This design was run with a modified .lib file in place of the original IHP SG13G2 PDK's. Gate delays, capacitances and power were changed (see the excerpt below), so these are not the results of the original IHP SG13G2. The PDK's .lef, .gds and wire RC files are unchanged.

## src/rtl/trunc_mult_arbiter.sv

```systemverilog
// trunc_mult_arbiter
// Round-robin front end that shares one combinational truncated array multiplier
// among NUM_REQ requesters. A granted request registers its operands onto
// mul_x/mul_y. After MUL_LATENCY settle cycles, the truncated product is captured
// and returned with the requester index.
// Optional build macro: TRUNC_ERR_STATS_EN adds err_count/max_err, which track how far
// the external truncated multiplier deviates from the exact product MSBs.
module trunc_mult_arbiter #(
    parameter int BIT_WIDTH        = 6,
    parameter int RESULT_BIT_WIDTH = 8,
    parameter int NUM_REQ          = 4,
    parameter int MUL_LATENCY      = 1,
    parameter int ID_W             = $clog2(NUM_REQ)
) (
    input  logic                          clk,
    input  logic                          reset,
    input  logic [NUM_REQ-1:0]            req_valid,
    output logic [NUM_REQ-1:0]            req_ready,
    input  logic [NUM_REQ*BIT_WIDTH-1:0]  req_x,
    input  logic [NUM_REQ*BIT_WIDTH-1:0]  req_y,
    output logic [BIT_WIDTH-1:0]          mul_x,
    output logic [BIT_WIDTH-1:0]          mul_y,
    input  logic [RESULT_BIT_WIDTH-1:0]   mul_result,
    output logic                          rsp_valid,
    input  logic                          rsp_ready,
    output logic [ID_W-1:0]               rsp_id,
    output logic [RESULT_BIT_WIDTH-1:0]   rsp_result,
    output logic                          busy
`ifdef TRUNC_ERR_STATS_EN
    ,
    output logic [15:0]                   err_count,
    output logic [RESULT_BIT_WIDTH-1:0]   max_err
`endif
);

    localparam int CNT_W = $clog2(MUL_LATENCY + 1);

    localparam logic [1:0] ST_IDLE = 2'd0;
    localparam logic [1:0] ST_WAIT = 2'd1;
    localparam logic [1:0] ST_RESP = 2'd2;

    logic [1:0]       state;
    logic [ID_W-1:0]  rr_ptr;
    logic [CNT_W-1:0] cnt;

    logic [NUM_REQ-1:0] grant;
    logic [ID_W-1:0]    grant_idx;
    logic [ID_W-1:0]    scan_idx;
    logic               grant_found;
    logic               capture;
    logic               complete;

    // Requester index at a given offset from the round-robin pointer, wrapping at NUM_REQ.
    function automatic logic [ID_W-1:0] rr_index(input logic [ID_W-1:0] base, input int off);
        int s;
        s = int'(base) + off;
        if (s >= NUM_REQ) begin
            s = s - NUM_REQ;
        end
        return s[ID_W-1:0];
    endfunction

    // Pointer value after serving requester id: the one just after it, wrapping to 0.
    function automatic logic [ID_W-1:0] next_ptr(input logic [ID_W-1:0] id);
        if (int'(id) == NUM_REQ - 1) begin
            return '0;
        end
        return id + 1'b1;
    endfunction

    assign capture   = (state == ST_WAIT) && (cnt == CNT_W'(1));
    assign complete  = (state == ST_RESP) && rsp_ready;
    assign req_ready = grant;
    assign busy      = (state != ST_IDLE);

    // Round-robin pick: first valid requester at or after rr_ptr; only offered while idle.
    always_comb begin
        grant       = '0;
        grant_idx   = '0;
        grant_found = 1'b0;
        scan_idx    = '0;
        if (reset && (state == ST_IDLE)) begin
            for (int k = 0; k < NUM_REQ; k++) begin
                scan_idx = rr_index(rr_ptr, k);
                if (!grant_found && req_valid[scan_idx]) begin
                    grant_found      = 1'b1;
                    grant_idx        = scan_idx;
                    grant[scan_idx]  = 1'b1;
                end
            end
        end
    end

    // Control: IDLE -> WAIT (settle countdown) -> RESP (hold until consumed) -> IDLE.
    always_ff @(posedge clk or negedge reset) begin
        if (!reset) begin
            state     <= ST_IDLE;
            rr_ptr    <= '0;
            cnt       <= '0;
            rsp_valid <= 1'b0;
        end else begin
            case (state)
                ST_IDLE: begin
                    if (grant_found) begin
                        cnt   <= CNT_W'(MUL_LATENCY);
                        state <= ST_WAIT;
                    end
                end
                ST_WAIT: begin
                    cnt <= cnt - 1'b1;
                    if (capture) begin
                        rsp_valid <= 1'b1;
                        state     <= ST_RESP;
                    end
                end
                ST_RESP: begin
                    if (complete) begin
                        rsp_valid <= 1'b0;
                        rr_ptr    <= next_ptr(rsp_id);
                        state     <= ST_IDLE;
                    end
                end
                default: begin
                    state <= ST_IDLE;
                end
            endcase
        end
    end

    // Operand registers load only on a grant; the result register loads only at capture.
    always_ff @(posedge clk or negedge reset) begin
        if (!reset) begin
            mul_x      <= '0;
            mul_y      <= '0;
            rsp_id     <= '0;
            rsp_result <= '0;
        end else begin
            if (grant_found) begin
                mul_x  <= req_x[int'(grant_idx)*BIT_WIDTH +: BIT_WIDTH];
                mul_y  <= req_y[int'(grant_idx)*BIT_WIDTH +: BIT_WIDTH];
                rsp_id <= grant_idx;
            end
            if (capture) begin
                rsp_result <= mul_result;
            end
        end
    end

`ifdef TRUNC_ERR_STATS_EN
    logic [2*BIT_WIDTH-1:0]      exact_prod;
    logic [RESULT_BIT_WIDTH-1:0] ideal;
    logic [RESULT_BIT_WIDTH-1:0] err_diff;

    // Counter increment that sticks at all-ones instead of wrapping.
    function automatic logic [15:0] sat_inc16(input logic [15:0] v);
        return (v == 16'hFFFF) ? v : v + 16'd1;
    endfunction

    // Unsigned a - b, clamped to zero when b exceeds a.
    function automatic logic [RESULT_BIT_WIDTH-1:0] clamp_sub(
        input logic [RESULT_BIT_WIDTH-1:0] a,
        input logic [RESULT_BIT_WIDTH-1:0] b
    );
        return (a > b) ? (a - b) : '0;
    endfunction

    assign exact_prod = {{BIT_WIDTH{1'b0}}, mul_x} * {{BIT_WIDTH{1'b0}}, mul_y};
    assign ideal      = exact_prod[2*BIT_WIDTH-1 -: RESULT_BIT_WIDTH];
    assign err_diff   = clamp_sub(ideal, mul_result);

    // Error statistics, updated at the same edge that captures the multiplier output.
    always_ff @(posedge clk or negedge reset) begin
        if (!reset) begin
            err_count <= '0;
            max_err   <= '0;
        end else if (capture) begin
            if (ideal != mul_result) begin
                err_count <= sat_inc16(err_count);
            end
            if (err_diff > max_err) begin
                max_err <= err_diff;
            end
        end
    end
`else
    // Without error statistics the block only forwards the external multiplier output.
`endif

endmodule

```

## config.mk

```make
export PLATFORM = ihp-sg13g2
export DESIGN_NAME = trunc_mult_arbiter
export DESIGN_NICKNAME = d
export VERILOG_FILES = /design/src/rtl/trunc_mult_arbiter.sv
export SDC_FILE = /design/constraint.sdc
export NUM_CORES = 1
export LEC_CHECK = 0
export ABC_AREA = 1
export BUFFER_PORTS_ARGS = -buffer_cell sg13g2_buf_4
export CAP_MARGIN = 10
export CORE_UTILIZATION = 36
export CTS_CLUSTER_SIZE = 4
export DETAILED_ROUTE_END_ITERATION = 16
export LIB_FILES = /design/modified/sg13g2_stdcell_typ_1p20V_25C.lib
export PLACE_DENSITY_LB_ADDON = 0.25
export SYNTH_ARGS = -nofsm -noshare
export SYNTH_HDL_FRONTEND = slang
export SYNTH_SLANG_ARGS = --single-unit
```

## constraint.sdc

```tcl
create_clock -name clk -period 1.2 [get_ports clk]
set_input_delay 0.24 -clock clk [delete_from_list [all_inputs] [get_ports clk]]
set_output_delay 0.24 -clock clk [all_outputs]
set_load 0.05 [all_outputs]
```

## ihp-sg13g2_excerpts/config.mk

```make
# Some lines of ihp-sg13g2/config.mk
# The design's config.mk overrides what is set with ?=.
export DONT_USE_CELLS += \
sg13g2_lgcp_1 \
sg13g2_sighold \
sg13g2_slgcp_1 \
sg13g2_dfrbp_2
export IO_PLACER_V ?= Metal2
export IO_PLACER_H ?= Metal3
export CORE_MARGIN ?= 17.5
export PLACE_DENSITY ?= 0.65
export MIN_ROUTING_LAYER    ?= Metal2
export MAX_ROUTING_LAYER    ?= Metal5
```

## ihp-sg13g2_excerpts/tech.lef

```lef
# Some lines of ihp-sg13g2/lef/sg13g2_tech.lef
LAYER Metal2
  TYPE ROUTING ;
  DIRECTION VERTICAL ;
  PITCH 0.48 ;
  WIDTH 0.20 ;
END Metal2
LAYER Metal3
  TYPE ROUTING ;
  DIRECTION HORIZONTAL ;
  PITCH 0.42 ;
  WIDTH 0.20 ;
END Metal3
LAYER Metal4
  TYPE ROUTING ;
  DIRECTION VERTICAL ;
  PITCH 0.48 ;
  WIDTH 0.20 ;
END Metal4
LAYER Metal5
  TYPE ROUTING ;
  DIRECTION HORIZONTAL ;
  PITCH 0.42 ;
  WIDTH 0.20 ;
END Metal5
# Some lines of ihp-sg13g2/lef/sg13g2_stdcell.lef
SITE CoreSite
  CLASS CORE ;
  SIZE 0.48 BY 3.78 ;
END CoreSite
```

## ihp-sg13g2_excerpts/setRC.tcl

```tcl
# Some lines of ihp-sg13g2/setRC.tcl
# kohm/um and pF/um, for estimates until the routed wires are extracted.
set_layer_rc -layer Metal2 -resistance 2.53519E-03 -capacitance 1.69121E-04
set_layer_rc -layer Metal3 -resistance 1.54329E-03 -capacitance 1.82832E-04
set_layer_rc -layer Metal4 -resistance 6.31424E-04 -capacitance 1.66454E-04
set_layer_rc -layer Metal5 -resistance 6.84051E-04 -capacitance 8.57431E-05
set_wire_rc -signal -resistance 2.07259E-03 -capacitance 1.73072E-04
set_wire_rc -clock -resistance 2.48603E-03 -capacitance 1.44812E-04
```

## ihp-sg13g2_excerpts/modified/cells.lib

```liberty
/* Modified .lib (not the original IHP SG13G2 values) */
/* Excerpt of the modified library that the flow read. It holds, for a selection of cell families,
   the type with the most total area after synthesis of the first run. Some cells of the worst setup
   path after layout of the first run are included. Delay tables are given for some arcs of that
   path, cut to the rows and columns near its slews and loads. Further tables are examples, with
   their first few index points only. Everything else is left out. */
/* /design/modified/sg13g2_stdcell_typ_1p20V_25C.lib (modified) */
library (sg13g2_stdcell_typ_1p20V_25C) {
  delay_model : table_lookup;
  capacitive_load_unit (1,pf);
  leakage_power_unit : "1pW";
  time_unit : "1ns";
  voltage_unit : "1V";
  input_threshold_pct_fall : 50;
  input_threshold_pct_rise : 50;
  nom_voltage : 1.2;
  output_threshold_pct_fall : 50;
  output_threshold_pct_rise : 50;
  slew_lower_threshold_pct_fall : 20;
  slew_lower_threshold_pct_rise : 20;
  slew_upper_threshold_pct_fall : 80;
  slew_upper_threshold_pct_rise : 80;
  power_lut_template (POWER_7x7ds1) {
    variable_1 : input_transition_time;
    variable_2 : total_output_net_capacitance;
  }
  lu_table_template (TIMING_DELAY_7x7ds1) {
    variable_1 : input_net_transition;
    variable_2 : total_output_net_capacitance;
  }
  power_lut_template (passive_POWER_7x1ds1) {
    variable_1 : input_transition_time;
  }
  cell (sg13g2_a21o_1) {
    area : 12.7008;
    cell_leakage_power : 226.363;
    pin (X) {
      direction : "output";
      function : "((A1*A2)+B1)";
      max_capacitance : 0.3;
      timing () {
        related_pin : "A1";
        timing_sense : positive_unate;
        timing_type : combinational;
        cell_rise (TIMING_DELAY_7x7ds1) {
          index_1 ("0.0186, 0.0966");
          index_2 ("0.001, 0.0234");
          values ( \
            "0.0734995, 0.137829", \
            "0.106145, 0.170588" \
          );
        }
      }
    }
    pin (A1) {
      direction : "input";
      capacitance : 0.00290781;
      rise_capacitance : 0.00289968;
      fall_capacitance : 0.00291595;
    }
    pin (A2) {
      direction : "input";
      capacitance : 0.00300385;
      rise_capacitance : 0.00305099;
      fall_capacitance : 0.00295671;
    }
    pin (B1) {
      direction : "input";
      capacitance : 0.00281584;
      rise_capacitance : 0.00288468;
      fall_capacitance : 0.00274702;
    }
  }
  cell (sg13g2_buf_8) {
    area : 23.5872;
    cell_leakage_power : 1593.19;
    pin (X) {
      direction : "output";
      function : "A";
      max_capacitance : 2.4;
      timing () {
        related_pin : "A";
        timing_sense : positive_unate;
        timing_type : combinational;
        cell_rise (TIMING_DELAY_7x7ds1) {
          index_1 ("0.0186, 0.0966, 0.174");
          index_2 ("0.001, 0.1872");
          values ( \
            "0.0497247, 0.114553", \
            "0.0833739, 0.149249", \
            "0.105266, 0.172888" \
          );
        }
      }
    }
    pin (A) {
      direction : "input";
      capacitance : 0.00985065;
      rise_capacitance : 0.0100152;
      fall_capacitance : 0.00968613;
    }
  }
  cell (sg13g2_dfrbpq_1) {
    area : 48.9888;
    cell_leakage_power : 704.512;
    pin (Q) {
      direction : "output";
      function : "IQ";
      max_capacitance : 0.3;
    }
    pin (CLK) {
      direction : "input";
      capacitance : 0.00301895;
      rise_capacitance : 0.00323659;
      fall_capacitance : 0.00276504;
      internal_power () {
        rise_power (passive_POWER_7x1ds1) {
          index_1 ("0.0186, 0.0966, 0.174");
          values ( \
            "0.00806416, 0.00778216, 0.00780144" \
          );
        }
      }
    }
    pin (D) {
      direction : "input";
      capacitance : 0.00154739;
      rise_capacitance : 0.00153639;
      fall_capacitance : 0.00155839;
    }
    pin (RESET_B) {
      direction : "input";
      capacitance : 0.00554446;
      rise_capacitance : 0.00555528;
      fall_capacitance : 0.00553543;
    }
    ff (IQ,IQN) {
      clear : "RESET_B'";
      clocked_on : "CLK";
      next_state : "D";
    }
  }
  cell (sg13g2_dfrbpq_2) {
    area : 50.8032;
    pin (Q) {
      direction : "output";
      function : "IQ";
      max_capacitance : 0.6;
      timing () {
        related_pin : "CLK";
        timing_sense : non_unate;
        timing_type : rising_edge;
        cell_rise (TIMING_DELAY_7x7ds1) {
          index_1 ("0.0186, 0.0966");
          index_2 ("0.001, 0.0468, 0.078");
          values ( \
            "0.152406, 0.217713, 0.257352", \
            "0.186575, 0.251874, 0.291483" \
          );
        }
      }
    }
    pin (CLK) {
      direction : "input";
      capacitance : 0.00302918;
      rise_capacitance : 0.00324719;
      fall_capacitance : 0.00277482;
    }
    pin (D) {
      direction : "input";
      capacitance : 0.00155138;
      rise_capacitance : 0.00154053;
      fall_capacitance : 0.00156223;
    }
    pin (RESET_B) {
      direction : "input";
      capacitance : 0.00559248;
      rise_capacitance : 0.00560378;
      fall_capacitance : 0.00558308;
    }
    ff (IQ,IQN) {
      clear : "RESET_B'";
      clocked_on : "CLK";
      next_state : "D";
    }
  }
  cell (sg13g2_inv_1) {
    area : 5.4432;
    cell_leakage_power : 117.186;
    pin (Y) {
      direction : "output";
      function : "!(A)";
      max_capacitance : 0.3;
      timing () {
        related_pin : "A";
        timing_sense : negative_unate;
        timing_type : combinational;
        cell_rise (TIMING_DELAY_7x7ds1) {
          index_1 ("0.0186, 0.0966, 0.174");
          index_2 ("0.001, 0.0234");
          values ( \
            "0.0133671, 0.055183", \
            "0.0258917, 0.0827964", \
            "0.0321485, 0.10467" \
          );
        }
      }
      internal_power () {
        related_pin : "A";
        rise_power (POWER_7x7ds1) {
          index_1 ("0.0186, 0.0966, 0.174");
          index_2 ("0.001, 0.0234");
          values ( \
            "0.00109323, 0.00140582", \
            "0.0010929, 0.00123181", \
            "0.00122501, 0.00119171" \
          );
        }
      }
    }
    pin (A) {
      direction : "input";
      capacitance : 0.00266673;
      rise_capacitance : 0.00271486;
      fall_capacitance : 0.00261861;
    }
  }
  cell (sg13g2_mux2_1) {
    area : 18.144;
    cell_leakage_power : 677.432;
    pin (X) {
      direction : "output";
      function : "(!S*A0)+(S*A1)";
      max_capacitance : 0.3;
      timing () {
        related_pin : "A0";
        timing_sense : positive_unate;
        timing_type : combinational;
        cell_rise (TIMING_DELAY_7x7ds1) {
          index_1 ("0.0186, 0.0966, 0.174");
          index_2 ("0.001, 0.0234");
          values ( \
            "0.0552114, 0.104564", \
            "0.0800298, 0.129615", \
            "0.0969185, 0.147128" \
          );
        }
      }
    }
    pin (A0) {
      direction : "input";
      capacitance : 0.00286397;
      rise_capacitance : 0.0029077;
      fall_capacitance : 0.00282022;
    }
    pin (A1) {
      direction : "input";
      capacitance : 0.00297115;
      rise_capacitance : 0.00301471;
      fall_capacitance : 0.00292759;
    }
    pin (S) {
      direction : "input";
      capacitance : 0.00520182;
      rise_capacitance : 0.00524949;
      fall_capacitance : 0.00515415;
    }
  }
  cell (sg13g2_nand2_1) {
    area : 7.2576;
    cell_leakage_power : 195.802;
    pin (Y) {
      direction : "output";
      function : "!(A*B)";
      max_capacitance : 0.3;
      internal_power () {
        related_pin : "B";
        rise_power (POWER_7x7ds1) {
          index_1 ("0.0186, 0.0966, 0.174");
          index_2 ("0.001, 0.0234");
          values ( \
            "0.00189897, 0.0020426", \
            "0.00175046, 0.00191008", \
            "0.00186371, 0.00185004" \
          );
        }
      }
    }
    pin (A) {
      direction : "input";
      capacitance : 0.00219331;
      rise_capacitance : 0.00222501;
      fall_capacitance : 0.00216161;
    }
    pin (B) {
      direction : "input";
      capacitance : 0.00226337;
      rise_capacitance : 0.00235298;
      fall_capacitance : 0.00217375;
    }
  }
  cell (sg13g2_nand2_2) {
    area : 10.8864;
    pin (Y) {
      direction : "output";
      function : "!(A*B)";
      max_capacitance : 0.6;
      timing () {
        related_pin : "A";
        timing_sense : negative_unate;
        timing_type : combinational;
        cell_rise (TIMING_DELAY_7x7ds1) {
          index_1 ("0.0186, 0.0966, 0.174");
          index_2 ("0.001, 0.0468");
          values ( \
            "0.0171736, 0.0728222", \
            "0.0327364, 0.108656", \
            "0.040256, 0.136889" \
          );
        }
      }
    }
    pin (A) {
      direction : "input";
      capacitance : 0.00424963;
      rise_capacitance : 0.00432001;
      fall_capacitance : 0.00417926;
    }
    pin (B) {
      direction : "input";
      capacitance : 0.00434198;
      rise_capacitance : 0.00452376;
      fall_capacitance : 0.0041602;
    }
  }
  cell (sg13g2_nand3_1) {
    area : 9.072;
    pin (Y) {
      direction : "output";
      function : "!(A*B*C)";
      max_capacitance : 0.3;
      timing () {
        related_pin : "A";
        timing_sense : negative_unate;
        timing_type : combinational;
        cell_fall (TIMING_DELAY_7x7ds1) {
          index_1 ("0.0186, 0.0966, 0.174");
          index_2 ("0.001, 0.0234");
          values ( \
            "0.0369009, 0.151404", \
            "0.0583133, 0.182348", \
            "0.0719319, 0.211956" \
          );
        }
      }
      timing () {
        related_pin : "C";
        timing_sense : negative_unate;
        timing_type : combinational;
        cell_fall (TIMING_DELAY_7x7ds1) {
          index_1 ("0.0186, 0.0966");
          index_2 ("0.001, 0.0234");
          values ( \
            "0.0480069, 0.161711", \
            "0.06963, 0.187961" \
          );
        }
      }
    }
    pin (A) {
      direction : "input";
      capacitance : 0.00218863;
      rise_capacitance : 0.00221596;
      fall_capacitance : 0.00216129;
    }
    pin (B) {
      direction : "input";
      capacitance : 0.00228721;
      rise_capacitance : 0.00236733;
      fall_capacitance : 0.00220709;
    }
    pin (C) {
      direction : "input";
      capacitance : 0.00226417;
      rise_capacitance : 0.00235619;
      fall_capacitance : 0.00217215;
    }
  }
  cell (sg13g2_o21ai_1) {
    area : 9.072;
    cell_leakage_power : 330.53;
    pin (Y) {
      direction : "output";
      function : "!((A1+A2)*B1)";
      max_capacitance : 0.3;
      timing () {
        related_pin : "A1";
        timing_sense : negative_unate;
        timing_type : combinational;
        cell_fall (TIMING_DELAY_7x7ds1) {
          index_1 ("0.0186, 0.0966, 0.174");
          index_2 ("0.001, 0.0234, 0.039");
          values ( \
            "0.0556112, 0.169661, 0.247315", \
            "0.0878546, 0.211866, 0.290082", \
            "0.107863, 0.247558, 0.328864" \
          );
        }
      }
    }
    pin (A1) {
      direction : "input";
      capacitance : 0.00367499;
      rise_capacitance : 0.00377596;
      fall_capacitance : 0.00357402;
    }
    pin (A2) {
      direction : "input";
      capacitance : 0.00364125;
      rise_capacitance : 0.00384502;
      fall_capacitance : 0.00343749;
    }
    pin (B1) {
      direction : "input";
      capacitance : 0.0034985;
      rise_capacitance : 0.00359659;
      fall_capacitance : 0.00340041;
    }
  }
  cell (sg13g2_xnor2_1) {
    area : 14.5152;
    cell_leakage_power : 527.819;
    pin (Y) {
      direction : "output";
      function : "!(A^B)";
      max_capacitance : 0.3;
      timing () {
        related_pin : "A";
        timing_sense : non_unate;
        timing_type : combinational;
        cell_rise (TIMING_DELAY_7x7ds1) {
          index_1 ("0.0186, 0.0966, 0.174");
          index_2 ("0.001, 0.0234");
          values ( \
            "0.0375333, 0.128626", \
            "0.0565371, 0.150822", \
            "0.0683426, 0.169993" \
          );
        }
      }
    }
    pin (A) {
      direction : "input";
      capacitance : 0.00550935;
      rise_capacitance : 0.00554188;
      fall_capacitance : 0.00547683;
    }
    pin (B) {
      direction : "input";
      capacitance : 0.00498654;
      rise_capacitance : 0.00500742;
      fall_capacitance : 0.00496567;
    }
  }
}
```

# results with the modified .lib
The excerpt's cells in the synthesized netlist of the first run --
Instances and area:
- dfrbpq_1 | number 28, area of all instances 1371.7 sq um
- nand2_1 | number 117, area of all instances 849.1 sq um
- nand3_1 | number 52, area of all instances 471.7 sq um
- inv_1 | number 36, area of all instances 196.0 sq um
- mux2_1 | number 8, area of all instances 145.2 sq um
- nand2_2 | number 13, area of all instances 141.5 sq um
- o21ai_1 | number 9, area of all instances 81.6 sq um
- buf_8 | number 3, area of all instances 70.8 sq um
- xnor2_1 | number 2, area of all instances 29.0 sq um
- a21o_1 | number 2, area of all instances 25.4 sq um
- types not in the excerpt (7) | number 15, area of all instances 157.9 sq um
- total | number 285, area of all instances 3539.9 sq um

Worst setup path after layout of the first run, arc by arc --
Extracted parasitics: loads include the wires, and delays are computed at the effective capacitance, not at the whole load.
Start of the path: path type register -> output, clock arrival at the launching flip-flop 0.1719 ns
Arcs:
- dfrbpq_2 | timing arc CLK -> Q, transitions rise -> rise, input wire delay 0.0000 ns, slew at the input 0.0433 ns, load 0.0291 pF, arc delay 0.2030 ns, arrival at the output 0.3749 ns
- buf_8 | timing arc A -> X, transitions rise -> rise, input wire delay 0.0005 ns, slew at the input 0.0638 ns, load 0.0288 pF, arc delay 0.0790 ns, arrival at the output 0.4544 ns
- inv_8 | timing arc A -> Y, transitions rise -> fall, input wire delay 0.0002 ns, slew at the input 0.0258 ns, load 0.0284 pF, arc delay 0.0168 ns, arrival at the output 0.4714 ns
- nand2_2 | timing arc A -> Y, transitions fall -> rise, input wire delay 0.0004 ns, slew at the input 0.0116 ns, load 0.0142 pF, arc delay 0.0312 ns, arrival at the output 0.5029 ns
- nand2_2 | timing arc A -> Y, transitions rise -> fall, input wire delay 0.0002 ns, slew at the input 0.0338 ns, load 0.0078 pF, arc delay 0.0397 ns, arrival at the output 0.5428 ns
- nand2_2 | timing arc B -> Y, transitions fall -> rise, input wire delay 0.0001 ns, slew at the input 0.0310 ns, load 0.0154 pF, arc delay 0.0420 ns, arrival at the output 0.5849 ns
- nand3_1 | timing arc A -> Y, transitions rise -> fall, input wire delay 0.0002 ns, slew at the input 0.0376 ns, load 0.0035 pF, arc delay 0.0549 ns, arrival at the output 0.6400 ns
- inv_1 | timing arc A -> Y, transitions fall -> rise, input wire delay 0.0000 ns, slew at the input 0.0464 ns, load 0.0073 pF, arc delay 0.0311 ns, arrival at the output 0.6712 ns
- nand3_1 | timing arc C -> Y, transitions rise -> fall, input wire delay 0.0000 ns, slew at the input 0.0269 ns, load 0.0073 pF, arc delay 0.0825 ns, arrival at the output 0.7537 ns
- o21ai_1 | timing arc A2 -> Y, transitions fall -> rise, input wire delay 0.0001 ns, slew at the input 0.0726 ns, load 0.0059 pF, arc delay 0.1371 ns, arrival at the output 0.8909 ns
- o21ai_1 | timing arc A1 -> Y, transitions rise -> fall, input wire delay 0.0001 ns, slew at the input 0.1174 ns, load 0.0028 pF, arc delay 0.1038 ns, arrival at the output 0.9948 ns
- inv_1 | timing arc A -> Y, transitions fall -> rise, input wire delay 0.0000 ns, slew at the input 0.0564 ns, load 0.0108 pF, arc delay 0.0409 ns, arrival at the output 1.0356 ns
- buf_8 | timing arc A -> X, transitions rise -> rise, input wire delay 0.0001 ns, slew at the input 0.0368 ns, load 0.0517 pF, arc delay 0.0750 ns, arrival at the output 1.1107 ns
End of the path: arrival 1.1113 ns, data required time 0.9600 ns, path slack -0.1513 ns

# results with the modified .lib
==> impl_metrics.toml, run 1 <==
[flow_run]
cap_violations = 0

[clock_tree]
h-tree-depth = 2
path_clk_slew_ns = 0.04
insertion_delay_ns = 0.17
clock_path_buffers = 2
cts_hold_buffers = 0
cts_tree = "built"
cts_sinks = 28
root_buffer = "buf_4"
cts_buffers = 5

[setup_path]
crit_fanout = 6
crit_path_end_kind = "output pin"
reg2reg_slack_ns = -0.13
slowest_stage = "dfrbpq_2"
path_class = "reg2out"
path_cells = "buf_8 > inv_8 > nand2_2 > nand2_2 > nand2_2 > nand3_1 > inv_1 > nand3_1 > o21ai_1 > o21ai_1 > inv_1 > buf_8"
arrival_ns = 1.11
reg2reg_depth = 19
required_ns = 0.96
crit_top_cell = "nand2_2"
cpPeakStageDelay_ns = 0.20
crit_path_start_kind = "flip-flop"

[logic_synthesis]
yosysMostFrequentCell = "nand2_1"
synth_xor_xnor_area_share_pct = 1.230
synthTopCellsByCount = "117 x nand2_1, 52 x nand3_1, 36 x inv_1"
yosysWarnings = 1
synth_comb_area_leader = "simple AND/OR/NAND/NOR gates"
ys_top_cells_by_area = "dfrbpq_1 39%, nand2_1 24%, nand3_1 13%"
syn_nets = 348
ys_types = 17
synth_area_um2 = 3540
synth-compound-area-share_pct = 3.024
ys_ff_latch = 28
ys_seq_area_share_pct = 38.75
synthSimpleGateAreaFrac_pct = 42.23
synth_top_area_share_pct = 38.75
yosys.area.top_type = "dfrbpq_1"
syn_inst = 285
avgSynthCellArea_um2 = 12.42
synthFlopType = "dfrbpq_1"
synthMuxAreaShare_pct = 4.100

[timing]
rsz0062_at_grt = "yes"
fin_skew_ns = 0.001431
min_period_over_period_pct = 112.6
relSlewSlack_pct = 91.07
report.final.slew_viol_count = 0
fin_setup_tns_ns = -1.937
drv_fanout = 0
hold_violations = 0
fmax_mhz = 740.0
setup_ws_ns = -0.1513
worst_pin_slew_ns = 0.2238
period_minus_slack_ns = 1.351
setup_viol = 17

[die]
ios = 91
die_y_um = 134.2
die_width_um = 134.2
die-area_um2 = 18000
well_tap_count = 0
std_cell_rows = 25
initial_core_util_pct = 37.88
core_area_um2 = 9344

[hold_path]
hold_path.class = "in2reg"
holdPathStages = 2

[global_route]
grt_overflow = 0
grt_pass1_wl_um = 13670
grt_pass1_vias = 2297
antenna_found_initial = 0
grt_use_total_pct = 6.755
grt_max_degree = 9

[place]
dp.cells = 398
hpwlAfterDp_um = 7021
globalplace.congestion = 0.5324
port_buffers = 90

[routing]
vias_per_cell = 4.979
vias = 2121
drcViolationCount = 0
drtAntennaViolNets = 0
wire_per_inst_um = 20.79
totalWireLength_um = 8858
dr.pass1.iters = 4
drt_iter0_markers = 85

[layout]
final_util_pct = 60.25
areaGrowthSynthToFinish_pct = 59.05
seqCellArea_um2 = 1374
fin_nets = 491
stdcell_count = 426
drive_above_1_share_pct = 41.78
diodes = 0
multi_input_area_um2 = 1921
fillers = 540

[status]
status = "finished, violations left"
violations = "setup timing"

[power_and_ir_drop]
power_density_nw_per_um2 = 941.5
ir_worst_vdd_mv = 11.25
leakage_nw = 512.5
power_mw = 5.301
-- registers in the layout, summed over array words and instances (netlist names) --
name,count
rsp_result,8
mul_x,6
mul_y,6
rr_ptr,2
rsp_id,2
state,2
cnt,1
rsp_valid,1
-- routing by layer --
metal   vias up  wire, µm  track usage (%)
Metal1     1200         -                -
Metal4        0        91                0
Metal5        -         0                0
Metal2      898      4781            15.93
Metal3       23      3985            11.55
-- final timing paths --
| check | end | startpoint |
|---|---|---|
| max | req_ready[2] | rr_ptr[0] |
| min | rsp_result[5] | mul_result[5] |
| max reg2reg | mul_x[0] | rr_ptr[0] |
| min reg2reg | mul_y[1] | mul_y[1] |
| max in group asynchronous | mul_y[5] | reset |
| min in group asynchronous | rr_ptr[0] | reset |
-- through the flow --
stage	worst slack, ns	instance area [µm²]	hold slack, ns
finish	-0.1513	5630	0.2157
global route	-0.2569	5630	0.2003
CTS	-0.1609	5528	0.2096
detailed placement	-0.05176	5022	0.2479
global placement	-0.03437	5022	0.2454
floorplan	0.1213	3540	0.2451
-- area by class of cell --
cell class | instances | area share (%)
Multi-Input combinational cell | 207 | 34.13
Sequential cell | 28 | 24.40
Inverter | 39 | 4.254
Timing Repair Buffer | 147 | 35.93
Clock buffer | 5 | 1.289
-- cell families after synthesis --
family | count (synthesis)
simple gates | 185
flops | 28
compound gates | 11
buf+inv | 50
xor+xnor | 3
mux | 8
-- what timing repair did --
| item | in CTS | in global routing |
|---|---|---|
| endpoints found under the setup margin | 15 | 18 |
| setup buffers | 26 | 3 |
| pin swaps | 7 | 7 |
| resized for setup | 49 | 23 |
-- where the power goes --
group / total (mW) / internal (mW) / switching [mW]
Sequential: 1.55 / 1.38 / 0.175
Combinational: 3.47 / 1.34 / 2.13
Clock: 0.281 / 0.0896 / 0.192
Total: 5.30 / 2.80 / 2.50
-- cell usage in the layout, fill, tap and decap left out --
cell type / n
buf_4: 94
nand2_1: 81
nand3_1: 52
nand2_2: 49
inv_1: 32
buf_1: 31
dfrbpq_1: 27
buf_8: 18
o21ai_1: 9
buf_2: 9
mux2_1: 8
inv_2: 5
nand4_1: 3
xnor2_1: 2
a21o_1: 2
inv_8: 1
xor2_1: 1
inv_4: 1
dfrbpq_2: 1
-- worst max-delay path: cells and delay by family (launching register included) --
kind                   cells  cell delay [ns]
buffers and inverters      5             0.25
AND/OR/NAND/NOR            5             0.24
AO/OA/AOI/OAI              2             0.24
flip-flops                 1             0.20
(Power assumes the default switching activity.)
==> run 2, diff against run 1 <==
==> constraint.sdc (replaced) <==
create_clock -name clk -period 1.5 [get_ports clk]
set_input_delay 0.3 -clock clk [delete_from_list [all_inputs] [get_ports clk]]
set_output_delay 0.3 -clock clk [all_outputs]
set_load 0.05 [all_outputs]
# results with the modified .lib
==> run 2 against run 1 <==
The run now ends clean. First-iteration DRC count is 8.2% higher. Critical endpoint unchanged. Routed wire length is 4.7% lower. Global-route usage is 0.44 points lower. Critical path type unchanged. Sequential power decreased by 19%. Largest power group unchanged. Flip-flop and latch count unchanged. Cell area fell by 11%.
==> impl_metrics.toml, run 2 (synthesis results as in run 1) <==
[timing]
period_minus_slack_ns = 1.443
fin_skew_ns = 0.003550
hold_violations = 0
report.final.slew_viol_count = 0
relSlewSlack_pct = 91.64
min_period_over_period_pct = 96.21
worst_pin_slew_ns = 0.2097
fmax_mhz = 692.9
whs_ns = 0.2591
drv_fanout = 0
setup_viol = 0
fin_setup_tns_ns = 0

[setup_path]
reg2reg_slack_ns = 0.22
path_class = "reg2out"
r2r_end = "mul_x[3]"
cpPeakStageDelay_ns = 0.20
required_ns = 1.20
crit_path_end_kind = "output pin"
path_cells = "buf_1 > nand2_2 > nand2_1 > nand2_2 > nand3_1 > inv_1 > nand3_1 > o21ai_1 > o21ai_1 > inv_1 > buf_8"
reg2reg_depth = 18
arrival_ns = 1.14
crit_path_start_kind = "flip-flop"
slowest_stage = "dfrbpq_2"
crit_fanout = 5
r2r_start = "rr_ptr[0]"

[clock_tree]
cts_tree = "built"
path_clk_slew_ns = 0.04
cts_buffers = 5
root_buffer = "buf_4"
cts_sinks = 28
clock_path_buffers = 2
insertion_delay_ns = 0.18
h-tree-depth = 2

[place]
port_buffers = 90
hpwlAfterDp_um = 7009
dp.cells = 385
placed_area_um2 = 4841
globalplace.congestion = 0.5375

[hold_path]
hold_path.class = "reg2reg"
whs_endpoint = "rsp_valid"
min_from = "rsp_valid"
holdPathStages = 2

[die]
well_tap_count = 0
ios = 91
std_cell_rows = 25
die_width_um = 134.2
die-area_um2 = 18000
initial_core_util_pct = 37.88
core_area_um2 = 9344
die_y_um = 134.2

[flow_run]
cap_violations = 0

[routing]
wl_metal2_um = 4529
dr_wl_metal3_um = 3881
drt_iter0_markers = 92
vias_per_cell = 5.073
vias = 2014
wl_metal4_um = 29
dr.pass1.iters = 4
routed.top_layer = "Metal4"
drcViolationCount = 0
drtAntennaViolNets = 0
wire_per_inst_um = 21.26
totalWireLength_um = 8440

[power_and_ir_drop]
p_int_mw = 1.908
ir_worst_vdd_mv = 9.727
leakage_nw = 548.0
power_density_nw_per_um2 = 743.3
power.switching_mw = 1.821
seqPwrFrac_pct = 33.4
power_mw = 3.729
clkPwrFrac_pct = 6.1
combinationalPowerShare_pct = 60.5
swShare_pct = 48.83

[layout]
layout_common_cells = "111 x nand2_1, 94 x buf_4, 52 x nand3_1"
stdcell_count = 397
diodes = 0
largest_register_ffs = 8
fin_area_um2 = 5017
seqCellArea_um2 = 1374
top_regs = "rsp_result x8, mul_x x6, mul_y x6"
multi_input_area_um2 = 1813
final_common_cell = "nand2_1"
fillers = 567
fin_nets = 462
largest-register = "rsp_result"
areaGrowthSynthToFinish_pct = 41.72
drive_above_1_share_pct = 30.23

[global_route]
antenna_found_initial = 0
grt_pass1_vias = 2201
grt_use_total_pct = 6.318
grt_pass1_wl_um = 12960
grt_overflow = 0
grt_max_degree = 9

[status]
status = "finished, final reports clean"
-- run 2: cell count changes in the layout (fill, tap and decap cells not counted), moves of 4 or more --
cell,before,now
nand2_2,49,19
nand2_1,81,111
buf_8,18,2
buf_2,9,1
buf_1,31,26
inv_1,32,36
-- run 2: timing repair --
item                                    4_1_cts  5_1_grt
endpoints found under the setup margin        1        5
gates resized for setup                       1       11
hold buffers                                  0        0
setup buffers                                 0        7
pin swaps                                     0        6
endpoints found under the hold margin         0        0
-- run 2: final cells by class --
type	count	area share (%)
Sequential cell	28	27.38
Multi-Input combinational cell	207	36.13
Timing Repair Buffer	118	30.63
Inverter	39	4.412
Clock buffer	5	1.447
-- run 2: through the flow --
stage	util [%]	setup slack (ns)
global route	53.69	-0.05197
finish	53.69	0.05685
floorplan	-	0.3122
global placement	51.81	0.1380
detailed placement	51.81	0.1167
CTS	52.64	0.002801
-- run 2: how the worst max path moves through the flow --
stage                        end  cells past startpoint          from  slack [ns]
floorplan           req_ready[2]                      9  req_valid[2]        0.31
global placement        mul_x[4]                     15  req_valid[2]        0.14
CTS                 req_ready[2]                     10     rr_ptr[0]       0.003
detailed placement      mul_x[3]                     15  req_valid[3]        0.12
finish              req_ready[2]                     11     rr_ptr[0]        0.06
global route        req_ready[2]                     11     rr_ptr[0]       -0.05
-- run 2: layer usage --
layer / track usage [%] / vias up
Metal5: 0 / -
Metal3: 10.89 / 10
Metal1: - / 1141
Metal2: 14.78 / 863
Metal4: 0 / 0
-- run 2: worst max-delay path: cells and delay by family, from the launching register on --
family | cells | cell delay (ns)
AO/OA/AOI/OAI | 2 | 0.25
AND/OR/NAND/NOR | 5 | 0.29
flip-flops | 1 | 0.20
buffers and inverters | 4 | 0.22
-- run 2: power groups by stage --
stage / logic, mW / clock network [mW] / registers, mW
2_1_floorplan: 1.11 / 0 / 1.69
6_report: 2.26 / 0.228 / 1.25
3_5_place_dp: 2.19 / 0 / 1.25
3_3_place_gp: 2.17 / 0 / 1.25
4_1_cts: 2.20 / 0.237 / 1.25
5_1_grt: 2.51 / 0.263 / 1.28
==> run 3, diff against run 2 <==
==> constraint.sdc (replaced) <==
create_clock -name clk -period 1.9 [get_ports clk]
set_input_delay 0.38 -clock clk [delete_from_list [all_inputs] [get_ports clk]]
set_output_delay 0.38 -clock clk [all_outputs]
set_load 0.05 [all_outputs]
# results with the modified .lib
==> run 3 against run 2 <==
Non-clock buffer count fell by 7. Register-to-register slack gained 0.17 ns. Cell count shrank 1.8%. Sequential power down 22%. Critical path type unchanged. Core utilization down 1.1 points. Cell area decreased by 2.1%. Clock skew increased by 0.0021 ns. Global-route usage up 0.21 points. Worst setup slack gained 0.13 ns. Clock power is 19% lower. Sequential share of layout area up 0.54 points.
==> impl_metrics.toml, run 3 (synthesis results as in run 1) <==
[status]
status = "finished, final reports clean"

[setup_path]
arrival_ns = 1.33
crit_cells = 12
crit_top_cell = "nand2_1"
required_ns = 1.52
critPathTopFamily = "buffers and inverters"
reg2reg_depth = 17
path_class = "reg2out"
cpPeakStageDelay_ns = 0.23
slowest_stage = "dfrbpq_1"
crit_fanout = 8
crit_path_start_kind = "flip-flop"
path_cells = "buf_1 > inv_2 > nand2_1 > nand2_1 > nand2_1 > nand2_1 > o21ai_1 > nand3_1 > inv_1 > o21ai_1 > inv_1 > buf_4"
crit_buf_inv = 5
crit_path_end_kind = "output pin"

[place]
hpwlAfterDp_um = 7236
placed_area_um2 = 4841
port_buffers = 90
globalplace.congestion = 0.5456

[die]
die-area_um2 = 18000
std_cell_rows = 25
die_y_um = 134.2
well_tap_count = 0
die_width_um = 134.2
ios = 91
core_area_um2 = 9344
initial_core_util_pct = 37.88

[layout]
fin_nets = 455
fin_area_um2 = 4913
multi_input_area_um2 = 1791
final_common_cell = "nand2_1"
areaGrowthSynthToFinish_pct = 38.80
top_regs = "rsp_result x8, mul_x x6, mul_y x6"
largest-register = "rsp_result"
drive_above_1_share_pct = 28.72
seqCellArea_um2 = 1372
diodes = 0
fillers = 574
largest_register_ffs = 8
layout_common_cells = "117 x nand2_1, 95 x buf_4, 52 x nand3_1"

[global_route]
antenna_found_initial = 0
grt_pass1_wl_um = 13260
grt_max_degree = 9
grt_use_total_pct = 6.528
grt_pass1_vias = 2188
grt_overflow = 0

[clock_tree]
h-tree-depth = 2
root_buffer = "buf_4"
cts_tree = "built"
cts_sinks = 28
cts_hold_buffers = 0
insertion_delay_ns = 0.18
path_clk_slew_ns = 0.04
clock_path_buffers = 2
cts_buffers = 5
cts_resized = 0
cts_setup_buffers = 0

[flow_run]
cap_violations = 0

[timing]
rsz0062_at_grt = "no"
relSlewSlack_pct = 91.42
worst_pin_slew_ns = 0.2152
fin_setup_tns_ns = 0
period_minus_slack_ns = 1.708
setup_viol = 0
hold_violations = 0
report.final.slew_viol_count = 0
fin_skew_ns = 0.005681
min_period_over_period_pct = 89.91
fmax_mhz = 585.4
drv_fanout = 0
whs_ns = 0.2539

[power_and_ir_drop]
power_density_nw_per_um2 = 587.4
ir_worst_vdd_mv = 8.785
leakage_nw = 547.7

[routing]
wire_per_inst_um = 21.65
totalWireLength_um = 8445
drtAntennaViolNets = 0
vias = 1997
drt_iter0_markers = 75
drcViolationCount = 0
dr.pass1.iters = 4
vias_per_cell = 5.121

[hold_path]
holdPathStages = 2
hold_path.class = "reg2reg"
==> run 3: cell count changes in the layout (fill, tap and decap cells not counted) <==
cell | before | now
nand2_2 | 19 | 13
buf_8 | 2 | 0
dfrbpq_1 | 27 | 28
dfrbpq_2 | 1 | 0
nand2_1 | 111 | 117
inv_4 | 1 | 0
inv_2 | 2 | 3
buf_4 | 94 | 95
buf_1 | 26 | 20
==> run 3: final timing paths <==
check	start	slack, ns	end
min in group asynchronous	reset	0.38	rsp_result[4]
hold reg to reg	rsp_valid	0.25	rsp_valid
hold / removal	rsp_valid	0.25	rsp_valid
setup reg to reg	rr_ptr[0]	0.39	mul_x[2]
setup / recovery	rr_ptr[0]	0.19	req_ready[2]
max in group asynchronous	reset	0.90	mul_x[5]
==> run 3: worst min-delay path: stages, from the launching register on <==
cell and delay (ns):
dfrbpq_1 0.17, nand2_1 0.03, nand2_1 0.03
==> run 3: power breakdown <==
part,internal [mW],switching (mW)
Sequential,0.867,0.113
Combinational,0.547,1.17
Clock,0.0567,0.127
Total,1.47,1.41
==> run 3: per-stage QoR <==
step	power (mW)	util, %	worst slack [ns]	instances
final	2.886	52.58	0.1917	390
after global routing	3.138	52.58	0.02657	390
after CTS	2.921	52.58	0.1981	390
after detailed placement	2.727	51.81	0.3861	385
after global placement	2.693	51.81	0.3889	385
after floorplan	2.211	-	0.5522	285
==> run 3: per-layer routing <==
| metal | global-route usage (%) | vias up | wire [µm] |
|---|---|---|---|
| Metal5 | 0 | - | 0 |
| Metal4 | 0 | 0 | 19 |
| Metal3 | 11.05 | 8 | 3947 |
| Metal2 | 15.54 | 857 | 4477 |
| Metal1 | - | 1132 | - |
==> run 3: cell type report <==
class / instances / area share (%)
repair buffers: 111 / 29.73
inverters: 39 / 4.431
clock buffers: 5 / 1.477
flip-flops and latches: 28 / 27.92
multi-input cells: 207 / 36.45
